--- config.mk ---
export PLATFORM = asap7
export DESIGN_NAME = wide_fifo_ctrl
export DESIGN_NICKNAME = d
export VERILOG_FILES = /design/src/rtl/wide_fifo_ctrl.sv
export SDC_FILE = /design/constraint.sdc
export NUM_CORES = 1
export LEC_CHECK = 0
export BUFFER_PORTS_ARGS = -buffer_cell BUFx4_ASAP7_75t_R
export CORE_MARGIN = 1
export CORE_UTILIZATION = 30
export CORNER = WC
export CTS_BUF_LIST = BUFx4_ASAP7_75t_R BUFx8_ASAP7_75t_R
export CTS_CLUSTER_SIZE = 24
export DETAILED_ROUTE_END_ITERATION = 6
export SLEW_MARGIN = 40
export SYNTH_ARGS = -nofsm -noshare
export SYNTH_HDL_FRONTEND = slang
export SYNTH_SLANG_ARGS = --single-unit
--- constraint.sdc ---
# times in ps, capacitances in fF
create_clock -name clk -period 530 [get_ports clk]
set_clock_uncertainty 20 [all_clocks]
set_input_delay 26.5 -clock clk [delete_from_list [all_inputs] [get_ports clk]]
set_output_delay 26.5 -clock clk [all_outputs]
set_load 10 [all_outputs]
--- src/rtl/wide_fifo_ctrl.sv ---
// Wide-write / narrow-read FIFO pointer and flag controller.
// Optional sticky error flags: define WIDE_FIFO_CTRL_ERR_EN.
module wide_fifo_ctrl #(
  parameter int ADDR_WIDTH = 2
) (
  input  logic                  clk,
  input  logic                  reset,
  input  logic                  wr,
  input  logic                  rd,
  output logic                  rf_wr_en,
  output logic [ADDR_WIDTH-1:0] w_addr,
  output logic [ADDR_WIDTH-1:0] r_addr,
  output logic                  full,
  output logic                  empty,
`ifdef WIDE_FIFO_CTRL_ERR_EN
  output logic                  overflow,
  output logic                  underflow,
`endif
  output logic [ADDR_WIDTH:0]   count
);

  localparam int DEPTH = 2 ** ADDR_WIDTH;
  localparam logic [ADDR_WIDTH:0] FULL_TH =
    (ADDR_WIDTH+1)'(DEPTH - 2);
  localparam logic [ADDR_WIDTH-1:0] W_STEP =
    ADDR_WIDTH'(2);
  localparam logic [ADDR_WIDTH-1:0] R_STEP =
    ADDR_WIDTH'(1);

  logic [ADDR_WIDTH-1:0] r_w_ptr;
  logic [ADDR_WIDTH-1:0] r_r_ptr;
  logic [ADDR_WIDTH:0]   r_count;
  logic                  r_full;
  logic                  r_empty;

  logic                  w_wr_ok;
  logic                  w_rd_ok;
  logic [ADDR_WIDTH:0]   w_count_nxt;

  // Accept decisions from the registered flags; the write
  // strobe is held off while reset is asserted.
  always_comb begin
    w_wr_ok     = wr & ~r_full & ~reset;
    w_rd_ok     = rd & ~r_empty & ~reset;
    w_count_nxt = r_count
                + (ADDR_WIDTH+1)'({w_wr_ok, 1'b0})
                - (ADDR_WIDTH+1)'(w_rd_ok);
  end

  // Pointers, occupancy and flags decoded from next count.
  always_ff @(posedge clk) begin
    if (reset) begin
      r_w_ptr <= '0;
      r_r_ptr <= '0;
      r_count <= '0;
      r_full  <= 1'b0;
      r_empty <= 1'b1;
    end else begin
      if (w_wr_ok) r_w_ptr <= r_w_ptr + W_STEP;
      if (w_rd_ok) r_r_ptr <= r_r_ptr + R_STEP;
      r_count <= w_count_nxt;
      r_full  <= (w_count_nxt > FULL_TH);
      r_empty <= (w_count_nxt == '0);
    end
  end

`ifdef WIDE_FIFO_CTRL_ERR_EN
  logic r_ovf;
  logic r_unf;

  // Sticky records of requests made against the wrong flag.
  always_ff @(posedge clk) begin
    if (reset) begin
      r_ovf <= 1'b0;
      r_unf <= 1'b0;
    end else begin
      if (wr & r_full)  r_ovf <= 1'b1;
      if (rd & r_empty) r_unf <= 1'b1;
    end
  end

  assign overflow  = r_ovf;
  assign underflow = r_unf;
`endif

  assign rf_wr_en = w_wr_ok;
  assign w_addr   = r_w_ptr;
  assign r_addr   = r_r_ptr;
  assign count    = r_count;
  assign full     = r_full;
  assign empty    = r_empty;

endmodule

==> impl_results.md, run 1 <==
* Status: completed
* DR pass1 iterations at 3
* Row Count at 17
* WHS Path Cells at 3
* CP cell instances: NAND2x2 -> NOR2x1 -> BUFx4
* Vias in the first global route at 488
* Max Cap Violations at 0
* Post-CTS Resized at 0
* Gate power share at 40.4%
* Static leakage at 121 nW
* Most frequent cells in the layout: BUFx4, DFFHQNx1, INVx1
* Worst slew margin at 52.3%
* Net Sw Frac at 36.7%
* CP required at 484 ps
* Max incr delay on CP at 97 ps
* Core footprint at 22.3 µm²
* Yosys cell types at 32
* Buf+Inv Stages, Crit Path at 1
* Core Util, Final at 42.0%
* Dpl cell area at 9.00 µm²
* Share of cells above drive strength 1 at 48.5%
* CP Data Arrival Time at 315 ps
* Routed WL at 117 µm
* Peak VDD IR at 2290 µV
* Reg2reg start: count[1]$_SDFF_PP0_
* First-pass GRT wire length at 202 µm
* Cell Pwr Density at 5690 nW/µm²
* F_max at 2.76 GHz
* Syn nets at 59
* CTS tree: built
* Setup bufs post-CTS at 0
* Crit Path Category: flop to output port
* Post-DR vias/cell at 4.69
* # DRC at 0
* Pins Over Slew Limit at 0
* Ys Warns at 1
* Detailed Place HPWL at 92.3 µm
* Average size of a mapped cell at 0.131 µm²
* Clock Pin Slew Worst Setup and Hold Paths at 20 ps
* Most common cell after layout, fill and taps aside: BUFx4
* Tmin final at 362 ps
* Mapped cell area at 7.20 µm²
* Final setup viols at 0
* Setup TNS at 0 ps
* Die extent in x at 6.90 µm
* Psw at 19.6 µW
* Non-Filler Instances at 102
* CTS max path bufs at 2
* Final Cell Area at 9.37 µm²
* Crit path capture type: output port
* Sequential cell area fraction in the yosys report at 32.4%
* Avg WL per Cell at 1.15 µm
* R2R Setup Slk at 191 ps
* Total grt overflow at 0
* Via count at 478
* Initial Util at 32.3%
* Drt initial violations at 12
* DIE AREA at 47.6 µm²
* Power, Total at 53.3 µW
* Ant diodes at 0
* H-tree Lvls at 1
* Critical path's slowest cell: DFFHQNx1
* Flop pwr share at 35.9%
* CP top delay family: flip-flops
* Worst Hold Class: primary input to flop
* Final hold vios at 0
* Synth-to-layout area growth at 30.2%
* Clk pwr share at 23.7%
* Hold_buf cts at 1
* HP Start: reset
* Synth Instances at 55
* R2r worst-path depth at 4
* NumNets Final at 74
* Root buffer cell: BUFx4
* Internal at 33.6 µW
* CP Max Fanout at 8
* Reg2reg end: full$_SDFF_PP0_
* Slew at the pin closest to its max-slew limit at 153 ps
* Worst-skew pair later-pin latency at 66 ps
* Final Cycle Share at 68.3%
* Remaining antenna violation count at 0
* Crit path launch type: flop
* Cells after DPL at 98
* Die Ht at 6.90 µm
* RSZ-0062 raised after global routing: false
* Worst Hold End: count[1]$_SDFF_PP0_
* All-Layer GR Usage at 3.43%
* Num CTS Buffers at 3
* Count of input and output buffers at 12
* Largest net degree at the start of global routing at 13
* GPL Wtd Cong at 0.485
* Top Ports at 14
* Post-synthesis register bit count at 8
* CTS sink count at 8
[cell type report]
cell class	count	area (µm²)
Clock buffer	3	0.306
Fill cell	126	12.9
Multi-Input combinational cell	34	3.89
Tap cell	34	0.991
Inverter	9	0.510
Tie cell	1	0.0437
Timing Repair Buffer	13	1.30
Sequential cell	8	2.33
[per-layer routing]
layer / routed length [µm] / part of all wire [%] / track usage (%) / vias up
M6: 0 / 0 / 0 / 0
M3: 49 / 42 / 5.72 / 22
M4: 9 / 7.7 / 2.66 / 9
M5: 6 / 5.1 / 1.66 / 0
M7: 0 / 0 / 0 / -
M1: - / - / - / 213
M2: 52 / 44 / 7.03 / 234
[worst min-delay path, cell delays in order]
cell,delay (ps)
BUFx2,19
BUFx4,43
AOI21x1,17
[how the worst max path moves through the flow]
stage,from,endpoint,slack [ps],cells after the start
final,full$_SDFF_PP0_,rf_wr_en,168,3
after global routing,full$_SDFF_PP0_,rf_wr_en,156,3
after CTS,full$_SDFF_PP0_,rf_wr_en,167,3
after detailed placement,count[1]$_SDFF_PP0_,full$_SDFF_PP0_,186,4
after global placement,count[1]$_SDFF_PP0_,full$_SDFF_PP0_,188,4
after floorplan,full$_SDFF_PP0_,full$_SDFF_PP0_,177,4
[sequential cells by signal (all words and copies together) (netlist names)]
signal  flops
r_addr      2
w_addr      1
full        1
count       3
empty       1
[synthesized netlist by cell type, drive strengths merged]
cell | n | area share [%]
AND3 | 3 | 4.0
OR5 | 1 | 1.6
AO21 | 3 | 3.8
XNOR2 | 3 | 6.7
OR3 | 2 | 2.4
OA21 | 1 | 1.4
OA211 | 1 | 1.6
INV | 9 | 7.1
AND4 | 2 | 3.0
OR2 | 1 | 1.2
NAND2 | 2 | 3.2
OR4 | 1 | 1.6
AOI21 | 2 | 3.2
AND2 | 3 | 3.6
AOI211 | 1 | 2.4
OAI22 | 1 | 2.0
NOR2 | 2 | 2.4
TIELO | 1 | 0.61
DFFHQN | 8 | 32
AOI221 | 1 | 2.8
AND5 | 1 | 1.6
OAI21 | 2 | 3.2
BUF | 3 | 5.9
AO22 | 1 | 1.8
[power groups by stage]
| stage | Clock (mW) | Combinational, mW | Sequential [mW] |
|---|---|---|---|
| 6_report | 0.0126 | 0.0215 | 0.0191 |
| 5_1_grt | 0.0137 | 0.0224 | 0.0193 |
| 4_1_cts | 0.0130 | 0.0216 | 0.0192 |
| 3_5_place_dp | 0 | 0.0215 | 0.0196 |
| 3_3_place_gp | 0 | 0.0215 | 0.0196 |
| 2_1_floorplan | 0 | 0.0187 | 0.0188 |
[cells by family after synthesis]
group | after synthesis | synth area share (%)
other | 1 | 0.607
buffers and inverters | 12 | 13.0
xor gates and xnor gates | 3 | 6.68
AOI/OAI and AO/OA | 13 | 22.5
and+or+nand+nor | 18 | 24.9
DFF | 8 | 32.4
[stage by stage]
stage / worst slack (ps) / hold WS, ps
5_1_grt: 156 / 1.55
2_1_floorplan: 177 / 24.6
4_1_cts: 167 / 0.615
6_report: 168 / 1.57
3_5_place_dp: 186 / 51.1
3_3_place_gp: 188 / 51.5
No activity file was read; power rests on OpenSTA's default activity.
==> inputs of run 2 (changes only) <==
clock period = 310 ps   (was 530 ps; I/O delays follow)
==> run 2 against run 1 <==
Compared with the run above:
- the run now ends with negative setup slack unresolved
- via count increased by 14%
- register-to-register slack got worse by 190 ps
- global-route usage increased by 0.51 points
- utilization increased by 5.6 points
- critical path depth increased by 1
- critical path type unchanged
- critical endpoint unchanged
- largest cell class unchanged
==> impl_results.md, run 2 (same netlist as run 1, synthesis figures left out) <==
* First-pass GRT wire length at 231 µm (+14%)
* Crit path capture type: output port
* Core footprint at 22.3 µm² (unchanged)
* Initial Util at 32.3% (unchanged)
* FILL cells at 121 (-4.0%)
* Dpl ws at 4.71 ps (-181 ps)
* Ant diodes at 0 (unchanged)
* Multi-input gate area at 3.95 µm² (+1.5%)
* Root buffer cell: BUFx4
* Worst-skew pair later-pin latency at 67 ps (about the same)
* R2r worst-path depth at 5 (+1)
* RSZ-0062 raised after global routing: true
* Reg2reg start: full$_SDFF_PP0_
* Num CTS Buffers at 3 (unchanged)
* Avg WL per Cell at 1.18 µm (+2.7%)
* Final worst setup slack at -0.717 ps (-169 ps)
* Largest net degree at the start of global routing at 12 (-1)
* Via count at 546 (+14%)
* CTS tree: built
* Top Ports at 14 (unchanged)
* Total grt overflow at 0 (unchanged)
* Die extent in x at 6.90 µm (unchanged)
* CP Launch Point: full$_SDFF_PP0_
* Row Count at 17 (unchanged)
* NumNets Final at 84 (+14%)
* Crit path launch type: flop
* DR WL M3 at 60 µm (+22%)
* Drt initial violations at 16 (+4)
* Crit Path Category: flop to output port
* Routed WL at 132 µm (+13%)
* Final Cycle Share at 100%
* Cell Pwr Density at 9340 nW/µm² (+64%)
* HP Start: reset
* Worst Hold Class: primary input to flop
* Remaining antenna violation count at 0 (unchanged)
* Clock Pin Slew Worst Setup and Hold Paths at 21 ps (about the same)
* R2R Setup Slk at 0.3 ps (-190 ps)
* Die Ht at 6.90 µm (unchanged)
* Detailed Place HPWL at 99.5 µm (+7.8%)
* Max Cap Violations at 0 (unchanged)
* GPL Wtd Cong at 0.459 (-5.3%)
* CTS sink count at 8 (unchanged)
* Status: finished, violations left
* Final setup viols at 1 (+1)
* Synth-to-layout area growth at 47.4%
* CP Max Fanout at 2 (-6)
* Min Hold Slack at 3.23 ps (+1.65 ps)
* Slew at the pin closest to its max-slew limit at 76.8 ps (-75.7 ps)
* Final hold vios at 0 (unchanged)
* CP Data Arrival Time at 275 ps (-40 ps)
* Number of flip-flops in the largest register at 3 (unchanged)
* DR pass1 iterations at 3 (unchanged)
* Post-DR vias/cell at 4.88 (+4.0%)
* Sequential Area at 2.33 µm² (unchanged)
* Worst Hold End: full$_SDFF_PP0_
* Violated checks: negative setup slack
* # DRC at 0 (unchanged)
* DIE AREA at 47.6 µm² (unchanged)
* Most frequent cells in the layout: BUFx4, DFFHQNx1, BUFx6f
* Pins Over Slew Limit at 0 (unchanged)
* M4 routed WL at 12 µm (+33%)
* Reg2reg end: full$_SDFF_PP0_
* Worst slew margin at 76.0% (+24 points)
* Wire length on M2 at 50 µm (-3.8%)
* F_max at 3.22 GHz
* CTS max path bufs at 2 (unchanged)
* CP required at 275 ps (-209 ps)
* Most common cell after layout, fill and taps aside: BUFx4
* Core Util, Final at 47.6% (+5.6 points)
* Count of input and output buffers at 12 (unchanged)
* All-Layer GR Usage at 3.94% (+0.51 points)
* Static leakage at 149 nW (+23%)
* Peak VDD IR at 3360 µV (+46%)
* Share of cells above drive strength 1 at 59.0% (+10 points)
* WHS Path Cells at 4 (+1)
* Tmin final at 311 ps
* Vias in the first global route at 522 (+7.0%)
* H-tree Lvls at 1 (unchanged)
[run 2: cell count changes in the layout (fill, tap and decap cells not counted), sizes merged]
cell	delta
BUF	+10
[run 2: final cells by class]
class / count / area share [%]
tie: 1 / 0.412
tap: 34 / 9.34
timing repair buffer: 23 / 23.1
inverter: 9 / 5.08
clock buffer: 3 / 2.88
sequential: 8 / 22.0
multi-input combinational: 34 / 37.2
[run 2: per-stage QoR]
| stage | power [mW] | TNS [ps] | area (µm²) | std cells |
|---|---|---|---|---|
| 2_1_floorplan | 0.0644 | -6.91 | 7.28 | 55 |
| 3_3_place_gp | 0.0738 | 0 | 9.67 | 104 |
| 3_5_place_dp | 0.0737 | 0 | 9.67 | 104 |
| 4_1_cts | 0.100 | -2.46 | 10.6 | 112 |
| 5_1_grt | 0.103 | -21.1 | 10.6 | 112 |
| 6_report | 0.0992 | -0.717 | 10.6 | 112 |
[run 2: metal layers]
layer  GRT usage [%]  vias to the layer above  part of all wire, %
M1                 -                      233                    -
M2              7.70                      276                   38
M3              6.31                       25                   45
M4              2.83                       12                  9.1
M5              2.89                        0                  6.8
M6                 0                        0                    0
M7                 0                        -                    0
[run 2: critical path, cell delays in order (launching register included)]
cell	delay, ps
DFFHQNx1	93
NAND2x2	31
BUFx6f	31
NOR2x2	14
BUFx6f	38
[run 2: worst max-delay path by stage]
stage | endpoint | slack, ps | cells after the start
5_1_grt | rf_wr_en | -12 | 4
2_1_floorplan | full$_SDFF_PP0_ | -7 | 5
3_3_place_gp | full$_SDFF_PP0_ | 5 | 4
6_report | rf_wr_en | -0.7 | 4
3_5_place_dp | full$_SDFF_PP0_ | 5 | 4
4_1_cts | rf_wr_en | -2 | 4
[run 2: repair_timing]
item	in CTS	in global routing
hold endpoints to repair	5	0
hold buffers	1	0
pin swaps	2	5
setup endpoints to repair	1	7
gates resized for setup	11	0
setup buffers	4	1
[run 2: report_power, final]
part | switching, mW | leakage, nW | total [mW] | internal [mW]
logic | 0.0255 | 122 | 0.0462 | 0.0206
clock network | 0.00865 | 4.95 | 0.0222 | 0.0135
registers | 0.00181 | 22.0 | 0.0307 | 0.0289
==> inputs of run 3 (changes only) <==
BUFFER_PORTS_ARGS = not set   (was -buffer_cell BUFx4_ASAP7_75t_R)
CAP_MARGIN = 0   (was not set)
CORE_UTILIZATION = 40   (was 30)
DONT_BUFFER_PORTS = 1   (was not set)
==> run 3 against run 2 <==
Compared with the run above:
- the run ends with negative hold slack, negative setup slack unresolved
- sequential power barely moved
- global-route usage grew 0.94 points
- power down 3.3%
- first-iteration DRC count is 75% lower
- clock-buffer cell count unchanged
- via count rose by 7.3%
- sequential share of layout area increased by 0.65 points
- highest routed layer unchanged
==> impl_results.md, run 3 (same netlist as run 1, synthesis figures left out) <==
* Status: finished, violations left
* Violated checks: negative hold slack, negative setup slack
* Dpl cell area at 8.81 µm² (-8.9%)
* Buf+Inv Stages, Crit Path at 2 (unchanged)
* Clk pwr share at 23.1% (+0.7 points)
* CP required at 275 ps (about the same)
* Internal at 60.7 µW (-3.7%)
* Final setup viols at 1 (unchanged)
* Min Hold Slack at -83.4 ps (-86.6 ps)
* CP top delay family: flip-flops
* Die Ht at 6.24 µm (-9.5%)
* DIE AREA at 39.0 µm² (-18%)
* Most frequent cells in the layout: BUFx2, DFFHQNx1, INVx1
* CTS max path bufs at 2 (unchanged)
* Most frequent CP cell: BUFx6f
* GPL Wtd Cong at 0.498 (+8.4%)
* All-Layer GR Usage at 4.87% (+0.94 points)
* Gate power share at 44.9% (-1.7 points)
* NumNets Final at 86 (+2.4%)
* Crit path launch type: flop
* Core Util, Final at 60.4% (+13 points)
* Max incr delay on CP at 91 ps (-2 ps)
* Remaining antenna violation count at 0 (unchanged)
* CP Data Arrival Time at 276 ps (about the same)
* Peak VDD IR at 2560 µV (-24%)
* R2R Setup Slk at 5 ps (+4 ps)
* Net Sw Frac at 36.6% (+0.27 points)
* Multi-input gate area at 4.05 µm² (+2.6%)
* Most common cell after layout, fill and taps aside: BUFx2
* Psw at 35.1 µW (-2.5%)
* Initial Util at 42.2% (+9.9 points)
* Avg WL per Cell at 1.25 µm (+5.7%)
* Critical path's slowest cell: DFFHQNx1
* Final Cell Area at 10.3 µm² (-2.9%)
* Crit Path Category: flop to output port
* Core footprint at 17.1 µm² (-24%)
* Count of input and output buffers at 0 (-12)
* # DRC at 0 (unchanged)
* F_max at 3.21 GHz (-0.14%)
* Worst-skew pair later-pin latency at 66 ps (about the same)
* Via count at 586 (+7.3%)
* Vias in the first global route at 540 (+3.4%)
* Detailed Place HPWL at 98 µm (-1.5%)
* Cell Pwr Density at 9310 nW/µm² (-0.39%)
* Row Count at 15 (-2)
* Drt initial violations at 4 (-12)
* Slew at the pin closest to its max-slew limit at 155 ps (+78.1 ps)
* Die extent in x at 6.24 µm (-9.5%)
* Dpl ws at -11.9 ps (-16.6 ps)
* Sequential Area at 2.33 µm² (unchanged)
* Crit path capture type: output port
* CP Max Fanout at 2 (unchanged)
* Top Ports at 14 (unchanged)
* Routed WL at 137 µm (+3.8%)
* Final Cycle Share at 100% (+0.14 points)
* Pins Over Slew Limit at 0 (unchanged)
* First-pass GRT wire length at 220 µm (-4.8%)
* Cells after DPL at 96 (-7.7%)
* Worst slew margin at 51.6% (-24 points)
* Root buffer cell: BUFx4
* H-tree Lvls at 1 (unchanged)
* Share of cells above drive strength 1 at 60.0% (+1.0 points)
* Non-Filler Instances at 110 (-1.8%)
* Flop pwr share at 32.0% (+1.0 points)
* Final worst setup slack at -1.16 ps (-0.446 ps)
* FILL cells at 101 (-17%)
* Hold_buf cts at 6 (+5)
* Number of flip-flops in the largest register at 3 (unchanged)
* Synth-to-layout area growth at 43.1%
* Worst Hold Class: primary input to flop
* RSZ-0062 raised after global routing: true
* Static leakage at 137 nW (-7.8%)
* Clock Pin Slew Worst Setup and Hold Paths at 20 ps (about the same)
* DR pass1 iterations at 2 (-1)
* Post-DR vias/cell at 5.33 (+9.3%)
* CTS sink count at 8 (unchanged)
* Largest net degree at the start of global routing at 13 (+1)
* CP cell instances: NAND2x2 -> BUFx6f -> NOR2x2 -> BUFx6f
* CTS tree: built
* Num CTS Buffers at 3 (unchanged)
* Max Cap Violations at 0 (unchanged)
* Ant diodes at 0 (unchanged)
* Tmin final at 311 ps (+0.446 ps)
* Setup TNS at -1.16 ps (-0.446 ps)
* Power, Total at 95.9 µW (-3.3%)
* Total grt overflow at 0 (unchanged)
* Final hold vios at 6 (+6)
## run 3: final timing paths
path,cells after the start,to,from
min,1,count[1]$_SDFF_PP0_,reset
max reg2reg,6,full$_SDFF_PP0_,full$_SDFF_PP0_
min reg2reg,3,full$_SDFF_PP0_,count[0]$_SDFF_PP0_
max,4,rf_wr_en,full$_SDFF_PP0_
## run 3: routing by layer
layer	global-route usage, %	wire, µm	up-vias
M7	0	0	-
M6	0	0	0
M5	2.61	6	0
M4	2.67	18	10
M3	9.03	64	41
M2	9.87	47	298
M1	-	-	237
## run 3: area by class of cell
class,instances,share of cell area [%]
Tie cell,1,0.424
Timing Repair Buffer,25,20.9
Multi-Input combinational cell,34,39.3
Sequential cell,8,22.6
Inverter,9,5.23
Clock buffer,3,2.97
Tap cell,30,8.49
## run 3: worst register-to-register path, stage by stage, from the launching register on
cell	delay, ps
DFFHQNx1	90
NAND2x2	24
BUFx6f	30
NOR2x2	17
BUFx2	32
OR3x1	25
AND4x2	51
## run 3: power groups by stage
stage | clock (mW) | sequential (mW) | combinational, mW
after floorplan | 0 | 0.0322 | 0.0322
after global placement | 0 | 0.0319 | 0.0372
after detailed placement | 0 | 0.0318 | 0.0373
after CTS | 0.0221 | 0.0307 | 0.0411
after global routing | 0.0232 | 0.0308 | 0.0446
final | 0.0222 | 0.0307 | 0.0431
## run 3: repair_timing
action | 4_1_cts | 5_1_grt
setup buffers | 2 | 3
setup endpoints to repair | 4 | 4
hold endpoints to repair | 8 | 6
resized for setup | 5 | 3
pin swaps | 1 | 6
